File: src/rtl/lsu_pkg.sv
// Shared types for the load/store unit: access-size encodings, FSM states and the latched request.
package lsu_pkg;

  typedef enum logic [1:0] {
    SZ_BYTE = 2'b00,
    SZ_HALF = 2'b01,
    SZ_WORD = 2'b10,
    SZ_BAD  = 2'b11
  } size_e;

  typedef enum logic [1:0] {
    IDLE   = 2'b00,
    ACCESS = 2'b01,
    MERGE  = 2'b10,
    RESP   = 2'b11
  } state_e;

  typedef struct packed {
    logic        we;
    size_e       size;
    logic        uns;
    logic [31:0] addr;
    logic [31:0] wdata;
  } req_t;

endpackage

File: src/rtl/lsu_lane.sv
// Little-endian lane logic: extracts and extends a load from a memory word, and splices
// sub-word store data into a previously read word.
module lsu_lane
  import lsu_pkg::*;
(
  input  size_e       size,
  input  logic [1:0]  addr_lo,
  input  logic        is_unsigned,
  input  logic [31:0] rd_word,
  input  logic [31:0] old_word,
  input  logic [15:0] wdata,
  output logic [31:0] load_data,
  output logic [31:0] merge_data
);

  logic [7:0]  byte_v;
  logic [15:0] half_v;

  // NOTE: every output and temporary gets a default before the case, so no path leaves one unassigned (no latch).
  always_comb begin
    byte_v     = rd_word[{addr_lo, 3'b000} +: 8];
    half_v     = rd_word[{addr_lo[1], 4'b0000} +: 16];
    load_data  = rd_word;
    merge_data = old_word;
    case (size)
      SZ_BYTE: begin
        load_data = {{24{~is_unsigned & byte_v[7]}}, byte_v};
        merge_data[{addr_lo, 3'b000} +: 8] = wdata[7:0];
      end
      SZ_HALF: begin
        load_data = {{16{~is_unsigned & half_v[15]}}, half_v};
        merge_data[{addr_lo[1], 4'b0000} +: 16] = wdata;
      end
      default: begin
        load_data  = rd_word;
        merge_data = old_word;
      end
    endcase
  end

endmodule

File: src/rtl/load_store_unit.sv
// Load/store unit driving a combinational-read data memory; sub-word stores use read-modify-write.
// Optional address range check enabled by defining LSU_BOUNDS_CHECK_EN.
module load_store_unit
  import lsu_pkg::*;
#(
  parameter int MEM_WORDS = 1024,
  parameter int DATA_W    = 32
) (
  input  logic              clk,
  input  logic              rst_n,
  input  logic              req_valid,
  output logic              req_ready,
  input  logic              req_we,
  input  logic [1:0]        req_size,
  input  logic              req_unsigned,
  input  logic [DATA_W-1:0] req_addr,
  input  logic [DATA_W-1:0] req_wdata,
  output logic              rsp_valid,
  input  logic              rsp_ready,
  output logic [DATA_W-1:0] rsp_rdata,
  output logic              rsp_err,
  output logic              mem_read,
  output logic              mem_write,
  output logic [DATA_W-1:0] address,
  output logic [DATA_W-1:0] write_data,
  input  logic [DATA_W-1:0] read_data
);

  state_e      state_q, state_d;
  req_t        req_q, req_d;
  logic [31:0] word_q, word_d;
  logic [31:0] rdata_q, rdata_d;
  logic        err_q, err_d;
  logic        req_bad;
  logic        word_store;
  logic [31:0] load_data;
  logic [31:0] merge_data;

  always_comb begin
    case (size_e'(req_size))
      SZ_BYTE: req_bad = 1'b0;
      SZ_HALF: req_bad = req_addr[0];
      SZ_WORD: req_bad = |req_addr[1:0];
      default: req_bad = 1'b1;
    endcase
`ifdef LSU_BOUNDS_CHECK_EN
    if (req_addr[31:2] >= 30'(MEM_WORDS)) req_bad = 1'b1;
`endif
  end

  assign word_store = req_q.we && (req_q.size == SZ_WORD);

  lsu_lane u_lane (
    .size        (req_q.size),
    .addr_lo     (req_q.addr[1:0]),
    .is_unsigned (req_q.uns),
    .rd_word     (read_data),
    .old_word    (word_q),
    .wdata       (req_q.wdata[15:0]),
    .load_data   (load_data),
    .merge_data  (merge_data)
  );

  always_comb begin
    state_d = state_q;
    req_d   = req_q;
    word_d  = word_q;
    rdata_d = rdata_q;
    err_d   = err_q;
    case (state_q)
      IDLE: begin
        if (req_valid) begin
          req_d   = '{we: req_we, size: size_e'(req_size), uns: req_unsigned,
                      addr: req_addr, wdata: req_wdata};
          rdata_d = '0;
          err_d   = req_bad;
          state_d = req_bad ? RESP : ACCESS;
        end
      end
      ACCESS: begin
        if (!req_q.we) begin
          rdata_d = load_data;
          state_d = RESP;
        end else if (word_store) begin
          state_d = RESP;
        end else begin
          word_d  = read_data;
          state_d = MERGE;
        end
      end
      MERGE: state_d = RESP;
      RESP: begin
        if (rsp_ready) state_d = IDLE;
      end
      default: state_d = IDLE;
    endcase
  end

  // NOTE: sequential state uses non-blocking assignments so every flop samples pre-edge values.
  always_ff @(posedge clk or negedge rst_n) begin
    if (!rst_n) begin
      state_q <= IDLE;
      req_q   <= '0;
      word_q  <= '0;
      rdata_q <= '0;
      err_q   <= 1'b0;
    end else begin
      state_q <= state_d;
      req_q   <= req_d;
      word_q  <= word_d;
      rdata_q <= rdata_d;
      err_q   <= err_d;
    end
  end

  // Memory controls decode straight from state so an asynchronous reset kills them at once.
  assign req_ready  = (state_q == IDLE);
  assign rsp_valid  = (state_q == RESP);
  assign rsp_rdata  = rdata_q;
  assign rsp_err    = err_q;
  assign mem_read   = (state_q == ACCESS) && !word_store;
  assign mem_write  = ((state_q == ACCESS) && word_store) || (state_q == MERGE);
  assign address    = (state_q == ACCESS || state_q == MERGE) ? {req_q.addr[31:2], 2'b00} : '0;
  assign write_data = (state_q == MERGE) ? merge_data :
                      ((state_q == ACCESS) && word_store) ? req_q.wdata : '0;

endmodule
File: config.mk
export PLATFORM = asap7
export DESIGN_NAME = load_store_unit
export DESIGN_NICKNAME = d
export VERILOG_FILES = /design/src/rtl/lsu_pkg.sv /design/src/rtl/lsu_lane.sv /design/src/rtl/load_store_unit.sv
export SDC_FILE = /design/constraint.sdc
export NUM_CORES = 1
export LEC_CHECK = 0
export ABC_CLOCK_PERIOD_IN_PS = 280
export BUFFER_PORTS_ARGS = -buffer_cell BUFx2_ASAP7_75t_R
export CAP_MARGIN = 25
export CORE_MARGIN = 1.2
export CORE_UTILIZATION = 50
export CORNER = BC
export CTS_CLUSTER_SIZE = 8
export DETAILED_ROUTE_END_ITERATION = 10
export PLACE_DENSITY_LB_ADDON = 0.05
export RECOVER_POWER = 100
export SETUP_SLACK_MARGIN = 2.0
export SYNTH_ARGS = -nofsm -noshare
export SYNTH_HDL_FRONTEND = slang
export SYNTH_HIERARCHICAL = 1
export SYNTH_MINIMUM_KEEP_SIZE = 0
export SYNTH_SLANG_ARGS = --single-unit
export TNS_END_PERCENT = 5
File: constraint.sdc
# times in ps, capacitances in fF
create_clock -name clk -period 280 [get_ports clk]
set_input_delay 84 -clock clk [delete_from_list [all_inputs] [get_ports clk]]
set_output_delay 84 -clock clk [all_outputs]
set_load 3 [all_outputs]
# After elaboration in Yosys (flattened, before gate mapping)
# Index checks and enable logic that the tools add are counted.
# W data, S select, Z words.
# totals
register_bits	135
inputBits	104
out_inout_bits	101
# op_classes
addsub	2
eq_ne	10
shifts	6
mux	17
bitwise_logic	4
n_reduce_logical	15
# op_table
operator	n
$pmux W32 S2	3
$mux W32	5
$bwmux W32	2
$shift A16 B7 Y32 const A	1
$shift A8 B7 Y32 const A	1
$shiftx A16 B7 Y32	1
$shiftx A32 B6 Y16	1
$shiftx A32 B6 Y8	1
$shiftx A8 B7 Y32	1
$neg A5 Y7	2
$eq A2 B2 Y1 const B	4
$pmux W2 S4	1
$eq A2 B1 Y1 const B	3
$logic_not A2 Y1	3
$mux W2	3
$reduce_and A3 Y1	2
$ne A2 B2 Y1 const B	2
$reduce_and A2 Y1	2
$logic_and A1 B1 Y1	3
$pmux W1 S3	1
$and A1 B1 Y1	2
$logic_or A1 B1 Y1	2
$mux W1	2
$ne A2 B1 Y1 const B	1
4 further kinds	5

# Longest topological paths before layout
# Gate-level depths: netlist of the first run.
# depth
depth_word	5
depth_mapped	8
depth_no_buf	6

# Modules after synthesis
# The synthesis of the first run kept the hierarchy.
# modules_own_cells
module	instances	cells_per_inst	area_per_inst_um2	seq_area_each_um2
load_store_unit	1	606	91.548	51.176
lsu_lane	1	186	18.531	0.000

# Least setup slack after synthesis of the first run
# OpenSTA, ideal clock, no wires.
# synth_timing
path_kind	reg-to-output
from	register req_q[66] (netlist name)
to	output port write_data[21]
t_arrival_ps	192.0
required_time_ps	196.0
slack_ps	4.0
path_stages_with_launch	8
path_buffers	1
cell_sequence	DFFASRHQNx1 > INVx1 > INVx1 > OA211x2 > BUFx4f > AND2x2 > AO21x1 > AO32x2
# synth_between
elab_cells_between_ends	8
classes_between	eq/ne (2); mux (3); reduce/logical (3)
# synth_rtl
element	line	source
start: declaration	load_store_unit.sv:30	req_t req_q, req_d;
start signal: assignment	load_store_unit.sv:109	req_q <= req_d;
$eq A2 B1 Y1 / $logic_not A2 Y1 (equally long branches)	lsu_lane.sv:25	case (size)
$pmux W32 S2 *	lsu_lane.sv:25	
via merge_data[21]	load_store_unit.sv:37	logic [31:0] merge_data;
$mux W32 *	load_store_unit.sv:124	assign write_data = (state_q == MERGE) ? merge_data :
end: declaration	load_store_unit.sv:25	output logic [DATA_W-1:0] write_data,
# The timed path passes the listed nets; every way through them passes the cells marked *.

# Final worst setup path of the first run
# layout_timing
from	register req_q[66] (netlist name)
to	output port write_data[22]
# The elaborated chain is that of the path after synthesis.

==> results of run 1 <==
[critical path, stage by stage (launching register included)]
cell and delay [ps]:
DFFASRHQNx1 46, INVx2 14, INVx2 10, OA211x2 36, AND2x2 19, AO21x1 18, AO32x2 27, BUFx2 18
[worst paths after layout]
| path | endpoint | cells past startpoint |
|---|---|---|
| min in group clk | req_q[45] | 2 |
| setup / recovery | write_data[22] | 7 |
| setup reg to reg | req_q[24] | 5 |
| hold / removal | rsp_rdata[27] | 1 |
| max in group asynchronous | req_q[25] | 2 |
| hold reg to reg | rsp_rdata[18] | 2 |
[power by group through the flow]
stage / logic (mW) / registers (mW) / clock network [mW]
2_1_floorplan: 2.22 / 1.44 / 0
6_report: 2.95 / 1.44 / 0.762
5_1_grt: 3.07 / 1.46 / 0.789
3_3_place_gp: 2.78 / 1.45 / 0
4_1_cts: 2.94 / 1.44 / 0.766
3_5_place_dp: 2.78 / 1.45 / 0
[per-layer routing]
metal	global-route usage [%]	wire length, um	vias up
M1	-	-	3228
M6	0	0	0
M4	5.55	407	138
M3	21.8	1330	723
M5	3.67	131	0
M2	26.4	1010	4834
M7	0	0	-
[sequential cells by signal (all words and copies together), names as in the netlist]
signal     cells
rsp_err        1
state_q        2
req_q         68
rsp_rdata     32
word_q        32
[layout make-up]
type / instances / area [um^2] / share of cell area [%]
Tie cell: 137 / 5.99 / 4.29
Timing Repair Buffer: 238 / 19.5 / 14.0
Sequential cell: 135 / 51.2 / 36.6
Inverter: 111 / 5.04 / 3.61
Clock buffer: 18 / 3.54 / 2.53
Multi-Input combinational cell: 482 / 48.5 / 34.7
Tap cell: 108 / 3.15 / 2.25
Clock inverter: 14 / 2.83 / 2.02
[timing repair]
action,in CTS,in global routing
pin swaps,18,4
hold buffers,0,0
setup endpoints to repair,64,64
gates resized for setup,71,3
cloned,0,0
setup buffers,3,0
[cells in the final DEF, fill, tap and decap left out, drive strengths merged, types with 12 or more instances in the layout]
cell and count:
NOR2 105, AO221 12, OA21 36, OR3 54, DFFASRHQN 135, AO21 119, AO32 45, INV 119
TIEHI 135, BUF 256, AND2 45, AO22 32
[per-stage QoR]
stage	cells	area, um^2
2_1_floorplan	927	116
3_3_place_gp	1208	132
3_5_place_dp	1208	132
4_1_cts	1243	140
5_1_grt	1243	140
6_report	1243	140
[logic make-up after synthesis]
group / after synthesis / synth area share (%)
and+or+nand+nor: 222 / 18.1
buffers and inverters: 173 / 9.59
AOI/OAI and AO/OA: 259 / 25.6
DFF: 135 / 46.5
xor gates and xnor gates: 1 / 0.146
other: 2 / 0.0795
==> impl_metrics.toml, run 1 <==
[run_status]
status = "complete, but fails checks"
violations = "setup timing"

[detailed_routing]
vias_per_cell = 7.18
drtIter0Drc = 286
ant_nets = 0
via_count = 8923
wl_um = 2880
drt_drc_violations_left = 0
wl_per_cell_um = 2.32
drt_pass1_iterations = 4

[clocking]
clkTransAtPathRegs_ps = 13
clkLatencyLatePin_ps = 62
cts_buffers = 17
cts_tree = "built"
htreeDepth = 4
clk_path_buf_depth = 2
cts_root_buf = "BUFx4"
clock_sinks = 135

[floorplanning]
start_util_pct = 51.2
die-area_um2 = 297
die_w_um = 17.2
core_region_area_um2 = 215
num_rows = 54
die_h_um = 17.2
io_pins = 205

[timing]
fin_crit_ps = 335
slew_violations = 0
hold_viol = 0
worst_slack_ps = -54.7
finalClockSkew_ps = 3.77
tightest_slew_ps = 230
slew_headroom_pct = 28.2
finalSetupViolations = 63
fmax_mhz = 2990
setup-tns-final_ps = -2457
grt_setup_unrepaired = "true"
fin_crit_sh_pct = 120
holdWs_ps = 31.0

[yosys]
yosys-top-cells-area = "DFFASRHQNx1 46%, AO21x1 9.5%, NOR2x1 8.2%"
ys.flop_type = "DFFASRHQNx1"
syn-cell-area_um2 = 110
synth_top_cell_by_area = "DFFASRHQNx1"
ys_ff_latch = 135
yosysWarnings = 33
avgSynthCellArea_um2 = 0.139
async_flop_share_pct = 100
synthMostInstantiatedCell = "DFFASRHQNx1"
synth_cells = 792
synthTopCellsByCount = "135 x DFFASRHQNx1, 119 x AO21x1, 107 x INVx1, 103 x NOR2x1, 54 x OR3x1"
synth_top_area_share_pct = 46.5
ys_seq_area_share_pct = 46.5
ys_types = 35

[power]
clockPowerShare_pct = 14.8
swShare_pct = 40.2
p_int_mw = 3.09
p_switching_mw = 2.07
power.total_mw = 5.16
p_leak_nw = 68.2
power_density_nw_per_um2 = 36900
ir_drop_v = 0.00995
pwr-share-comb_pct = 57.2
power.share.sequential_pct = 28.0

[global_route]
grt.total_usage_pct = 11.6
grt_pass1_wl_um = 4390
grt_pass1_vias = 8065
grt_max_degree = 65
grt_overflow_total = 0

[finish]
finalNetCount = 1226
utilization_pct = 65.0
drive_gt1_share_pct = 37.5
nFillCells = 1256
area_growth_pct = 27.0
antennaDiodeCount = 0

[place]
pre_cts_ws_ps = -1.31
post-dp-hpwl_um = 2170
gp_congestion = 0.557
io_buffers = 202

[critical_path]
worstPathArrival_ps = 251
ff2ff_setup_slack_ps = 12
crit_path_max_fanout = 9
path_class = "reg2out"
cp-start-kind = "flop"
cp-startpoint = "req_q[66]"
crit-reg2reg-launch = "state_q[1]"
crit_required_ps = 196
crit_path_end_kind = "output port"

[job]
cap_violations = 0

[min_path]
hp-class = "in2async"
Note: power is estimated with default switching activity, not from simulation.
==> run 2: changes to the inputs <==
--- a/config.mk
+++ b/config.mk
@@ -8,8 +8,9 @@
 export ABC_CLOCK_PERIOD_IN_PS = 280
 export BUFFER_PORTS_ARGS = -buffer_cell BUFx2_ASAP7_75t_R
 export CAP_MARGIN = 25
+export CORE_ASPECT_RATIO = 1.2
 export CORE_MARGIN = 1.2
-export CORE_UTILIZATION = 50
+export CORE_UTILIZATION = 40
 export CORNER = BC
 export CTS_CLUSTER_SIZE = 8
 export DETAILED_ROUTE_END_ITERATION = 10
==> run 2 against run 1 <==
  * The run still ends with setup timing unresolved
  * Count of clock-buffer cells in the layout is 2 higher
  * Critical path depth is 1 higher
  * Combinational power hardly changed
  * Setup slack worse by 3.8 ps
  * Clock power is 4.5% lower
  * Global-route usage is 1.6 points lower
  * Clock skew is 0.39 ps lower
  * Critical path type unchanged
  * Critical endpoint is now write_data[14]
  * Highest routed layer unchanged
==> impl_metrics.toml, run 2 (synthesized netlist as in run 1, its figures left out) <==
[finish]
final_cells = 1272
drive_gt1_share_pct = 37.3
most-common-layout-cells = "161 x BUFx2, 135 x DFFASRHQNx1, 135 x TIEHIx1"
top_register = "req_q"
utilization_pct = 52.0
area_growth_pct = 26.7
finalNetCount = 1231
mostFrequentLayoutCell = "BUFx2"
antennaDiodeCount = 0
largest_reg_flops = 68

[clocking]
clk_path_buf_depth = 2
htreeDepth = 4
clkTransAtPathRegs_ps = 13
cts_tree = "built"
cts_buffers = 17
clock_sinks = 135
cts_root_buf = "BUFx4"
clkLatencyLatePin_ps = 62
hold_buffers = 0

[timing]
fin_crit_ps = 338
fin_crit_sh_pct = 121
finalClockSkew_ps = 3.38
worst_slack_ps = -58.5
finalSetupViolations = 66
hold_viol = 0
grt_setup_unrepaired = "true"
fmax_mhz = 2950
tightest_slew_ps = 160
slew_headroom_pct = 50.1
slew_violations = 0

[critical_path]
cp-start-kind = "flop"
path_class = "reg2out"
ff2ff_setup_slack_ps = -0.2
crit_required_ps = 196
crit_path_max_fanout = 4
crit_path_end_kind = "output port"
worstPathArrival_ps = 254

[global_route]
grt_overflow_total = 0
grt_pass1_wl_um = 4510
grt_max_degree = 57
grt.total_usage_pct = 10.0
grt_pass1_vias = 7976

[place]
io_buffers = 202
gp_congestion = 0.565
dp_cells = 1238
post-dp-hpwl_um = 2310

[detailed_routing]
drt_pass1_iterations = 4
via_count = 8757
vias_per_cell = 6.88
m3WireLength_um = 1420
wl_um = 3030
drt_drc_violations_left = 0
wl_per_cell_um = 2.38
drt-m2-wl_um = 1120
ant_nets = 0
wl_m4_um = 370
drtIter0Drc = 232

[run_status]
violations = "setup timing"
status = "complete, but fails checks"

[floorplanning]
start_util_pct = 41.0
die_w_um = 17.5
core_region_area_um2 = 268
num_rows = 66
io_pins = 205
die_h_um = 20.6
die-area_um2 = 361

[power]
power.total_mw = 5.12
power_density_nw_per_um2 = 36700
p_leak_nw = 68.6
ir_drop_v = 0.00884

[min_path]
hp-class = "in2reg"

[job]
cap_violations = 0
-- run 2: timing repair --
action                                  CTS  global route
pin swaps                                19             2
gates resized for setup                  79             2
setup buffers                             2             0
endpoints found under the setup margin   66            65
-- run 2: worst paths after layout --
| check | to | from | cells after the start |
|---|---|---|---|
| setup / recovery | write_data[14] | req_q[66] | 8 |
| hold / removal | req_q[47] | req_addr[15] | 2 |
| setup reg to reg | req_q[17] | state_q[0] | 5 |
| hold reg to reg | rsp_rdata[18] | rsp_rdata[18] | 2 |
| max in group asynchronous | req_q[31] | rst_n | 2 |
| min in group asynchronous | word_q[2] | rst_n | 1 |
-- run 2: metrics by stage --
step	cell area [um^2]	hold WS, ps	setup TNS, ps	setup WS, ps
2_1_floorplan	116	47.6	0	3.96
5_1_grt	140	28.0	-3284	-66.3
3_5_place_dp	133	46.1	-5.07	-1.46
4_1_cts	140	30.3	-2660	-60.2
6_report	140	32.4	-2508	-58.5
3_3_place_gp	133	46.3	-15.7	-3.95
-- run 2: power breakdown --
group | switching (mW) | internal (mW)
Clock | 0.329 | 0.399
Sequential | 0.211 | 1.23
Combinational | 1.49 | 1.46
-- run 2: worst max-delay path, cell delays in order, from the launching register on --
cell and delay, ps:
DFFASRHQNx1 45, INVx2 10, BUFx6f 14, OR2x2 17, OR3x1 28, AND3x1 15
AO221x1 21, AO32x2 28, BUFx6f 14
-- run 2: metal layers --
| metal | global-route usage [%] | part of all wire, % |
|---|---|---|
| M5 | 3.17 | 4.0 |
| M2 | 22.3 | 37 |
| M4 | 4.89 | 12 |
| M7 | 0 | 0 |
| M3 | 19.1 | 47 |
| M6 | 0 | 0 |
-- run 2: area by class of cell --
type                       instances  area (um^2)
fill                            1590          129
tap                              132         3.85
inverter                         111         5.06
clock buffer                      20         3.75
tie                              137         5.99
timing repair buffer             243         20.3
multi-input combinational        482         48.3
sequential                       135         51.2
clock inverter                    12         1.12
